[src/rtl/cbfp_denorm.sv]
// rtl/cbfp_denorm.sv - CBFP denormaliser: restores 16-lane normalised FFT blocks to full scale
//
// Purpose
//   Inverse of the CBFP normaliser at the FFT output. Per-block shift amounts
//   arrive ahead of the data and wait in an exponent FIFO. Each incoming
//   16-lane block pops one entry. Every lane is sign-extended and scaled up by
//   IN_W-NORM_W bits, then arithmetically shifted right by the block exponent.
//   Real lanes use exp_re and imaginary lanes use exp_im. The data path is a
//   two-stage pipeline that accepts one block per cycle and has no backpressure.
//
// Optional build macro
//   CBFP_DENORM_ROUND_EN - when defined, the right shift rounds half-up and the
//   result saturates to signed IN_W. Latency is 2 cycles in both builds.
//
// Port summary
//   i_clk, i_rst     clock (rising edge) and asynchronous active-high reset
//   i_exp_valid      push {i_exp_re, i_exp_im} into the exponent FIFO
//   i_exp_re/_im     block shift amounts (0..2^SHIFT_W-1)
//   o_exp_full       FIFO holds DEPTH entries
//   o_exp_count      FIFO occupancy
//   i_din_valid      16-lane block present this cycle
//   i_din_real/_imag packed signed NORM_W lanes; lane i at [i*NORM_W +: NORM_W]
//   i_err_clr        clears the sticky error flags
//   o_valid_out      restored block valid (2 cycles after i_din_valid)
//   o_dout_real/_imag packed signed IN_W lanes; they hold their value while idle
//   o_ovf_err        sticky: exponent push dropped because the FIFO was full
//   o_udf_err        sticky: block arrived with no exponent available

module cbfp_denorm #(
  parameter int IN_W    = 23,
  parameter int NORM_W  = 13,
  parameter int SHIFT_W = 5,
  parameter int DEPTH   = 8
) (
  input  logic                       i_clk,
  input  logic                       i_rst,
  input  logic                       i_exp_valid,
  input  logic [SHIFT_W-1:0]         i_exp_re,
  input  logic [SHIFT_W-1:0]         i_exp_im,
  output logic                       o_exp_full,
  output logic [$clog2(DEPTH):0]     o_exp_count,
  input  logic                       i_din_valid,
  input  logic [16*NORM_W-1:0]       i_din_real,
  input  logic [16*NORM_W-1:0]       i_din_imag,
  input  logic                       i_err_clr,
  output logic                       o_valid_out,
  output logic [16*IN_W-1:0]         o_dout_real,
  output logic [16*IN_W-1:0]         o_dout_imag,
  output logic                       o_ovf_err,
  output logic                       o_udf_err
);

  localparam int LANES = 16;
  localparam int AW    = $clog2(DEPTH);
  localparam int CW    = AW + 1;
  localparam int LSH   = IN_W - NORM_W;

  // ---------------------------------------------------------------------------
  // Lane arithmetic: scale up by LSH, then shift right by the block exponent.
  // The scaled value always fits in IN_W bits, so the truncating build needs
  // no saturation.
  // ---------------------------------------------------------------------------
  function automatic logic [IN_W-1:0] f_denorm(input logic [NORM_W-1:0] d,
                                               input logic [SHIFT_W-1:0] e);
`ifdef CBFP_DENORM_ROUND_EN
    logic signed [IN_W+1:0] x;
    logic signed [IN_W+1:0] b;
    logic signed [IN_W+1:0] s;
    logic        [IN_W-1:0] r;
    x = {{(IN_W+2-NORM_W){d[NORM_W-1]}}, d};
    x = x <<< LSH;
    if (int'(e) >= IN_W) begin
      // |x| < 2^(IN_W-1) <= 2^(e-1): x plus the half-LSB bias lies in [0, 2^e),
      // so the rounded result is always 0. Handling it here keeps the bias
      // inside the IN_W+2 intermediate.
      r = '0;
    end else begin
      b = '0;
      if (e != '0) begin
        b = {{(IN_W+1){1'b0}}, 1'b1} << (e - SHIFT_W'(1));
      end
      s = (x + b) >>> e;
      // Saturate to signed IN_W if the top three bits disagree.
      if ((s[IN_W+1:IN_W-1] == 3'b000) || (s[IN_W+1:IN_W-1] == 3'b111)) begin
        r = s[IN_W-1:0];
      end else if (s[IN_W+1]) begin
        r = {1'b1, {(IN_W-1){1'b0}}};
      end else begin
        r = {1'b0, {(IN_W-1){1'b1}}};
      end
    end
    return r;
`else
    logic signed [IN_W:0] x;
    logic signed [IN_W:0] y;
    x = {{(IN_W+1-NORM_W){d[NORM_W-1]}}, d};
    x = x <<< LSH;
    // An arithmetic shift of 31 collapses the value to its sign (0 or -1).
    y = x >>> e;
    return y[IN_W-1:0];
`endif
  endfunction

  // ---------------------------------------------------------------------------
  // Exponent FIFO
  // ---------------------------------------------------------------------------
  logic [SHIFT_W-1:0] r_fifo_re [DEPTH];
  logic [SHIFT_W-1:0] r_fifo_im [DEPTH];
  logic [AW-1:0]      r_wr_ptr;
  logic [AW-1:0]      r_rd_ptr;
  logic [CW-1:0]      r_count;
  logic               r_ovf_err;
  logic               r_udf_err;

  logic               w_empty;
  logic               w_full;
  logic               w_pop;
  logic               w_bypass;
  logic               w_push;
  logic               w_ovf_set;
  logic               w_udf_set;
  logic [SHIFT_W-1:0] w_sel_re;
  logic [SHIFT_W-1:0] w_sel_im;

  assign w_empty   = (r_count == '0);
  assign w_full    = (r_count == CW'(DEPTH));
  assign w_pop     = i_din_valid && !w_empty;
  // An exponent that arrives with a block while the FIFO is empty is consumed
  // directly and never stored.
  assign w_bypass  = i_din_valid && w_empty && i_exp_valid;
  // A full FIFO still accepts a push in a cycle that also pops.
  assign w_push    = i_exp_valid && !w_bypass && (!w_full || w_pop);
  assign w_ovf_set = i_exp_valid && w_full && !w_pop;
  assign w_udf_set = i_din_valid && w_empty && !i_exp_valid;

  always_comb begin
    w_sel_re = '0;
    w_sel_im = '0;
    if (!w_empty) begin
      w_sel_re = r_fifo_re[r_rd_ptr];
      w_sel_im = r_fifo_im[r_rd_ptr];
    end else if (i_exp_valid) begin
      w_sel_re = i_exp_re;
      w_sel_im = i_exp_im;
    end
  end

  always_ff @(posedge i_clk) begin
    if (w_push) begin
      r_fifo_re[r_wr_ptr] <= i_exp_re;
      r_fifo_im[r_wr_ptr] <= i_exp_im;
    end
  end

  always_ff @(posedge i_clk or posedge i_rst) begin
    if (i_rst) begin
      r_wr_ptr  <= '0;
      r_rd_ptr  <= '0;
      r_count   <= '0;
      r_ovf_err <= 1'b0;
      r_udf_err <= 1'b0;
    end else begin
      if (w_push) r_wr_ptr <= r_wr_ptr + AW'(1);
      if (w_pop)  r_rd_ptr <= r_rd_ptr + AW'(1);
      case ({w_push, w_pop})
        2'b10:   r_count <= r_count + CW'(1);
        2'b01:   r_count <= r_count - CW'(1);
        default: r_count <= r_count;
      endcase
      // A new error in the same cycle as a clear keeps the flag set.
      if (w_ovf_set)      r_ovf_err <= 1'b1;
      else if (i_err_clr) r_ovf_err <= 1'b0;
      if (w_udf_set)      r_udf_err <= 1'b1;
      else if (i_err_clr) r_udf_err <= 1'b0;
    end
  end

  // ---------------------------------------------------------------------------
  // Stage 1: capture the block and its exponents. Exponents default to 0 on
  // underflow.
  // ---------------------------------------------------------------------------
  logic                 r_s1_valid;
  logic [16*NORM_W-1:0] r_s1_real;
  logic [16*NORM_W-1:0] r_s1_imag;
  logic [SHIFT_W-1:0]   r_s1_exp_re;
  logic [SHIFT_W-1:0]   r_s1_exp_im;

  always_ff @(posedge i_clk or posedge i_rst) begin
    if (i_rst) begin
      r_s1_valid  <= 1'b0;
      r_s1_real   <= '0;
      r_s1_imag   <= '0;
      r_s1_exp_re <= '0;
      r_s1_exp_im <= '0;
    end else begin
      r_s1_valid <= i_din_valid;
      if (i_din_valid) begin
        r_s1_real   <= i_din_real;
        r_s1_imag   <= i_din_imag;
        r_s1_exp_re <= w_sel_re;
        r_s1_exp_im <= w_sel_im;
      end
    end
  end

  // ---------------------------------------------------------------------------
  // Stage 2: per-lane restore. Outputs update only for valid blocks.
  // ---------------------------------------------------------------------------
  logic               r_valid_out;
  logic [16*IN_W-1:0] r_dout_real;
  logic [16*IN_W-1:0] r_dout_imag;

  always_ff @(posedge i_clk or posedge i_rst) begin
    if (i_rst) begin
      r_valid_out <= 1'b0;
      r_dout_real <= '0;
      r_dout_imag <= '0;
    end else begin
      r_valid_out <= r_s1_valid;
      if (r_s1_valid) begin
        for (int i = 0; i < LANES; i++) begin
          r_dout_real[i*IN_W +: IN_W] <= f_denorm(r_s1_real[i*NORM_W +: NORM_W], r_s1_exp_re);
          r_dout_imag[i*IN_W +: IN_W] <= f_denorm(r_s1_imag[i*NORM_W +: NORM_W], r_s1_exp_im);
        end
      end
    end
  end

  assign o_exp_full  = w_full;
  assign o_exp_count = r_count;
  assign o_valid_out = r_valid_out;
  assign o_dout_real = r_dout_real;
  assign o_dout_imag = r_dout_imag;
  assign o_ovf_err   = r_ovf_err;
  assign o_udf_err   = r_udf_err;

endmodule

[config.mk]
export PLATFORM = asap7
export DESIGN_NAME = cbfp_denorm
export DESIGN_NICKNAME = d
export VERILOG_FILES = /design/src/rtl/cbfp_denorm.sv
export SDC_FILE = /design/constraint.sdc
export NUM_CORES = 2
export LEC_CHECK = 0
export BUFFER_PORTS_ARGS = -buffer_cell BUFx2_ASAP7_75t_R
export CORE_MARGIN = 1
export CORE_UTILIZATION = 64
export CORNER = BC
export DETAILED_ROUTE_END_ITERATION = 12
export HOLD_SLACK_MARGIN = 3.0
export PLACE_DENSITY = 0.88
export SETUP_SLACK_MARGIN = 2.0
export SYNTH_ARGS = -nofsm -noshare
export SYNTH_HDL_FRONTEND = slang
export SYNTH_SLANG_ARGS = --single-unit
[constraint.sdc]
# times in ps, capacitances in fF
create_clock -name i_clk -period 4500 [get_ports i_clk]
set_input_delay 675 -clock i_clk [delete_from_list [all_inputs] [get_ports i_clk]]
set_output_delay 675 -clock i_clk [all_outputs]
set_load 2 [all_outputs]
Word level (Yosys, flattened, before mapping):

Memory sizes are Yosys's and may differ from the RTL's.
Index checks and enable logic that the tools add are counted.

* reductions and logical operators: 18
* shift-type cells: 32
* muxes and demuxes: 10
* div/mod/pow operators: 0
* bitwise gates (word level): 0
* $lt $le $gt $ge: 0
* eq/ne operators: 3
* multiply operators: 0
* add/subtract/negate cells: 4

Operator list (count)
* $sshr 23x5->23: 32
* $mux 5: 4
* $logic_and 1x1->1: 8
* $pmux 4 s2: 1
* $add 3x1->3 const B: 2
* $reduce_bool 2->1: 3
* $logic_not 1->1: 5
* $mux 1: 5
* $add 4x1->4 const B: 1
* $eq 4x4->1 const B: 1
* $logic_not 4->1: 1
* $sub 4x1->4 const B: 1
* $eq 2x1->1 const B: 1
* $eq 2x2->1 const B: 1
* $logic_or 1x1->1: 1

* memory bits (read-only): 0
* output and inout bits: 744
* bits in registers: 1176
* memories: 2
* bits in writable memories: 80
* latch bits: 0
* input bits: 431
* word-level logic and storage cells: 82

Memories
* r_fifo_im: depth 8, bits a word 5, read ports 1, clocked after memory_dff 0, wr ports 1, line 108 `logic [SHIFT_W-1:0] r_fifo_im [DEPTH];`
* r_fifo_re: depth 8, bits a word 5, read ports 1, clocked after memory_dff 0, wr ports 1, line 107 `logic [SHIFT_W-1:0] r_fifo_re [DEPTH];`

Longest topological paths before layout:

* word-level depth: 8
* gate-level depth with buffers: 11
* gate-level depth less buffers: 8

Worst setup path before layout:

OpenSTA, ideal clock, no wires.

* path type: input -> register
* from: input i_din_valid
* to: register r_count[2], in the netlist o_exp_count[2]
* stages on the path: 11
* arrival time: 860.3 ps
* library setup time: 14.7 ps
* buffers on the path: 3
* path slack: 3625.0 ps
* required time: 4485.3 ps
* path through: BUFx2 > INVx1 > BUFx2 > NOR2x1 > BUFx2 > AND2x2 > FAx1 > INVx1 > OR3x1 > OAI21x1 > XNOR2x2

* word-level cells in the longest chain between the ends: 7
* elaborated cells on any way between the ends: 11
* classes of those cells: eq/ne: 2; mux: 1; reduce/logical: 8

Ends and longest elaborated chain
* start, declared: line 42 `input logic i_din_valid,`
* $logic_and 1x1->1 (2 in series): line 130 `assign w_bypass = i_din_valid && w_empty && i_exp_valid;`
* $logic_not 1->1: line 132 `assign w_push = i_exp_valid && !w_bypass && (!w_full || w_pop);`
* $logic_and 1x1->1 (2 in series): line 132
* $eq 2x1->1 / $eq 2x2->1 (equally long branches): line 165 `case ({w_push, w_pop})`
* $pmux 4 s2 / $reduce_bool 2->1 (equally long branches)
* end signal, assigned: line 166 `2'b10: r_count <= r_count + CW'(1);`
* end signal, assigned: line 167 `2'b01: r_count <= r_count - CW'(1);`
* end signal, assigned: line 168 `default: r_count <= r_count;`
* end, declared: line 111 `logic [CW-1:0] r_count;`

Parallel ways exist; a longest one is shown, timed or not.
A chain may end at the register's enable or synchronous reset.

==> results.sh <==
export IMPL_status="complete, but fails checks"
export IMPL_violations="max-slew violations"
export IMPL_powerDensity_mw_per_mm2=2290
export IMPL_setup_tns_ps=0
export IMPL_async_reset_ff_frac=0.936
export IMPL_path_clk_slew_ps=16
export IMPL_grt_pass1_vias=88600
export IMPL_synth_area_per_cell_um2=0.131
export IMPL_vdd_drop_max_mv=0.833
export IMPL_num_io_pins=1175
export IMPL_ys_seq_area_frac=0.382
export IMPL_rsz0062_at_grt="false"
export IMPL_maxCapViolCount=0
export IMPL_start_util=0.646
export IMPL_worstReg2RegStart="r_s1_exp_re[1]"
export IMPL_wl_mm=44.4
export IMPL_gr_usage_all_layers=0.241
export IMPL_drv_slew=427
export IMPL_ys_flop_type="DFFASRHQNx1"
export IMPL_crit_chain="BUFx2 > INVx3 > BUFx6f > BUFx6f > BUFx6f > BUFx3 > NAND2x1 > OA21x2"
export IMPL_min_period_ps=1117
export IMPL_wl_per_cell_um=3.88
export IMPL_finalNetCount=11400
export IMPL_hold_viol=0
export IMPL_synth_top_cell_by_area="DFFASRHQNx1"
export IMPL_dr_first_iter_drc_count=4452
export IMPL_cp_num_cells=8
export IMPL_cts_resized_gates=0
export IMPL_reg2regPathDepth=7
export IMPL_viasPerCell=9.43
export IMPL_cts_sinks=1256
export IMPL_setup_worst_path_start="i_din_valid"
export IMPL_hpwl_mm=33.3
export IMPL_path_buf_inv=6
export IMPL_cp_slowest_stage_delay_ps=77
export IMPL_core_rowCount=161
export IMPL_hp_class="reg -> reg"
export IMPL_io_buffers=1174
export IMPL_required_ps=4564
export IMPL_crit_type="in -> reg"
export IMPL_tightest_slew_ps=422
export IMPL_slew_headroom=-0.318
export IMPL_synth_top_area_frac=0.363
export IMPL_die_h_um=45.8
export IMPL_p_leak_nw=693
export IMPL_crit_arrival_ps=1181
export IMPL_cts_max_path_buffers=3
export IMPL_gr_total_overflow=0
export IMPL_final_period_utilization=0.248
export IMPL_r2r_slack_ps=3848
export IMPL_fill_cells=9574
export IMPL_skew_ps=13.8
export IMPL_synthCells=9341
export IMPL_cts_tree="built"
export IMPL_ant_nets=0
export IMPL_cp_slowest_cell="BUFx3"
export IMPL_cts_made_buffers=68
export IMPL_yosys_register_bits=1256
export IMPL_yosys_warnings=1
export IMPL_root_buffer="BUFx16f"
export IMPL_n_antenna_cell=0
export IMPL_layout_commonest_cell="INVx1"
export IMPL_end_kind="flip-flop"
export IMPL_cts_setup_buffers=0
export IMPL_insertion_delay_ps=87
export IMPL_grt_pass1_wl_mm=60.2
export IMPL_grt_max_degree=169
export IMPL_final_cell_mix="INVx1, NAND2x1, BUFx2"
export IMPL_synth_cell_types=38
export IMPL_fmax_ghz=0.895
export IMPL_crit_path_start_kind="primary input"
export IMPL_setup_viol=0
export IMPL_critPathMaxFanout=126
export IMPL_place_gp_congestion=0.720
export IMPL_drc=0
export IMPL_rr_endpoint="o_dout_real[123]"
export IMPL_area_growth_pct=11.0
export IMPL_syn_area_mm2=0.00123
export IMPL_dp_slack_ps=3344
export IMPL_vias=108000
export IMPL_crit_end="r_s1_imag[92]"
export IMPL_dr_pass1_iters=5
export IMPL_drive_gt1_frac=0.374
export IMPL_synthTopCellsByArea="DFFASRHQNx1, OA211x2, NAND2x1, OA21x2, INVx1"
export IMPL_dieArea_mm2=0.00210
export IMPL_cts_hold_buf=0
export IMPL_htreeDepth=3
export IMPL_design_core_area_mm2=0.00190
export IMPL_die_w_um=45.8
export IMPL_critPathMostFrequentCell="BUFx6f"
export IMPL_cp_top_family="buffers and inverters"
export IMPL_fin_ws_ps=3383
## worst min-delay path by stage
stage	start	endpoint	slack [ps]	depth (start not counted)
after floorplan	o_dout_imag[120]	o_dout_imag[120]	37	1
after CTS	o_dout_real[189]	o_dout_real[189]	39	1
after detailed placement	o_dout_imag[113]	o_dout_imag[113]	39	1
after global routing	o_dout_real[180]	o_dout_real[180]	40	1
final	o_dout_real[189]	o_dout_real[189]	39	1
after global placement	o_dout_real[28]	o_dout_real[28]	38	1
## Yosys cell counts, types with 31 or more instances
master / instances
AO222x2: 31
AO211x2: 32
OAI21x1: 65
NAND3x1: 32
OA222x2: 32
AND3x1: 276
AOI21x1: 126
NAND2x1: 1199
OA21x2: 942
NOR2x1: 118
OA211x2: 906
AND2x2: 166
AO21x1: 539
AND4x1: 55
AO221x1: 155
AO31x2: 33
DFFASRHQNx1: 1176
DFFHQNx1: 80
BUFx3: 54
OR3x1: 408
OR2x2: 131
BUFx2: 759
AO32x1: 68
OA31x2: 112
AOI22x1: 124
OA22x2: 352
INVx1: 1310
## metrics by stage
stage | hold WS, ps | instance area, um^2 | total power (W) | std cells | utilization
after floorplan | 37.3 | 1280 | 0.00229 | 10500 | -
after global placement | 38.4 | 1320 | 0.00262 | 11300 | 0.696
after detailed placement | 38.8 | 1320 | 0.00264 | 11300 | 0.696
after CTS | 39.1 | 1360 | 0.00303 | 11500 | 0.716
after global routing | 40.1 | 1360 | 0.00314 | 11500 | 0.717
final | 39.1 | 1360 | 0.00312 | 11500 | 0.717
## power by group
| group | total, W | switching (W) | internal (W) |
|---|---|---|---|
| combinational | 0.00198 | 0.00108 | 0.000907 |
| clock | 0.000392 | 0.000164 | 0.000227 |
| sequential | 0.000750 | 0.000115 | 0.000635 |
## sequential cells by signal (all words and copies together), names as in the netlist
| signal | count |
|---|---|
| r_s1_imag | 208 |
| o_dout_imag | 368 |
| r_fifo_re | 40 |
| o_ovf_err | 1 |
| o_exp_count | 4 |
| r_s1_real | 208 |
| o_valid_out | 1 |
| o_dout_real | 368 |
| o_udf_err | 1 |
| r_s1_exp_re | 5 |
| r_wr_ptr | 3 |
| r_s1_valid | 1 |
| r_s1_exp_im | 5 |
| r_fifo_im | 40 |
| r_rd_ptr | 3 |
## final cells by class
type | count | area, um^2 | share of cell area
clock buffer | 94 | 33.5 | 0.0246
clock inverter | 29 | 4.59 | 0.00337
inverter | 1315 | 57.8 | 0.0424
multi-input combinational | 5936 | 638 | 0.468
sequential | 1256 | 469 | 0.344
tap | 403 | 11.8 | 0.00862
tie | 1176 | 51.4 | 0.0377
timing repair buffer | 1255 | 96.4 | 0.0707
## metal layers
layer  share of wire  GRT usage  vias up  routed length [um]
M7            0.0022    0.00440        -                  99
M6             0.010     0.0131       22                 453
M5             0.059     0.0754      314                2610
M4              0.28      0.234     2367               12600
M3              0.40      0.401    14900               17700
M2              0.25      0.494    55800               10900
M1                 -          -    34700                   -
## cell families (layout without fill, tap and decap cells)
kind of cell	Yosys count	after routing	share of synthesized area
AOI/OAI and AO/OA	3536	3536	0.346
xor gates and xnor gates	8	8	0.00105
adders and majority gates	1	1	0.000166
buffers and inverters	2148	2693	0.0980
DFF	1256	1256	0.382
other	1	1176	0.0000356
and+or+nand+nor	2391	2391	0.173
Note: power is estimated with default switching activity, not from simulation.
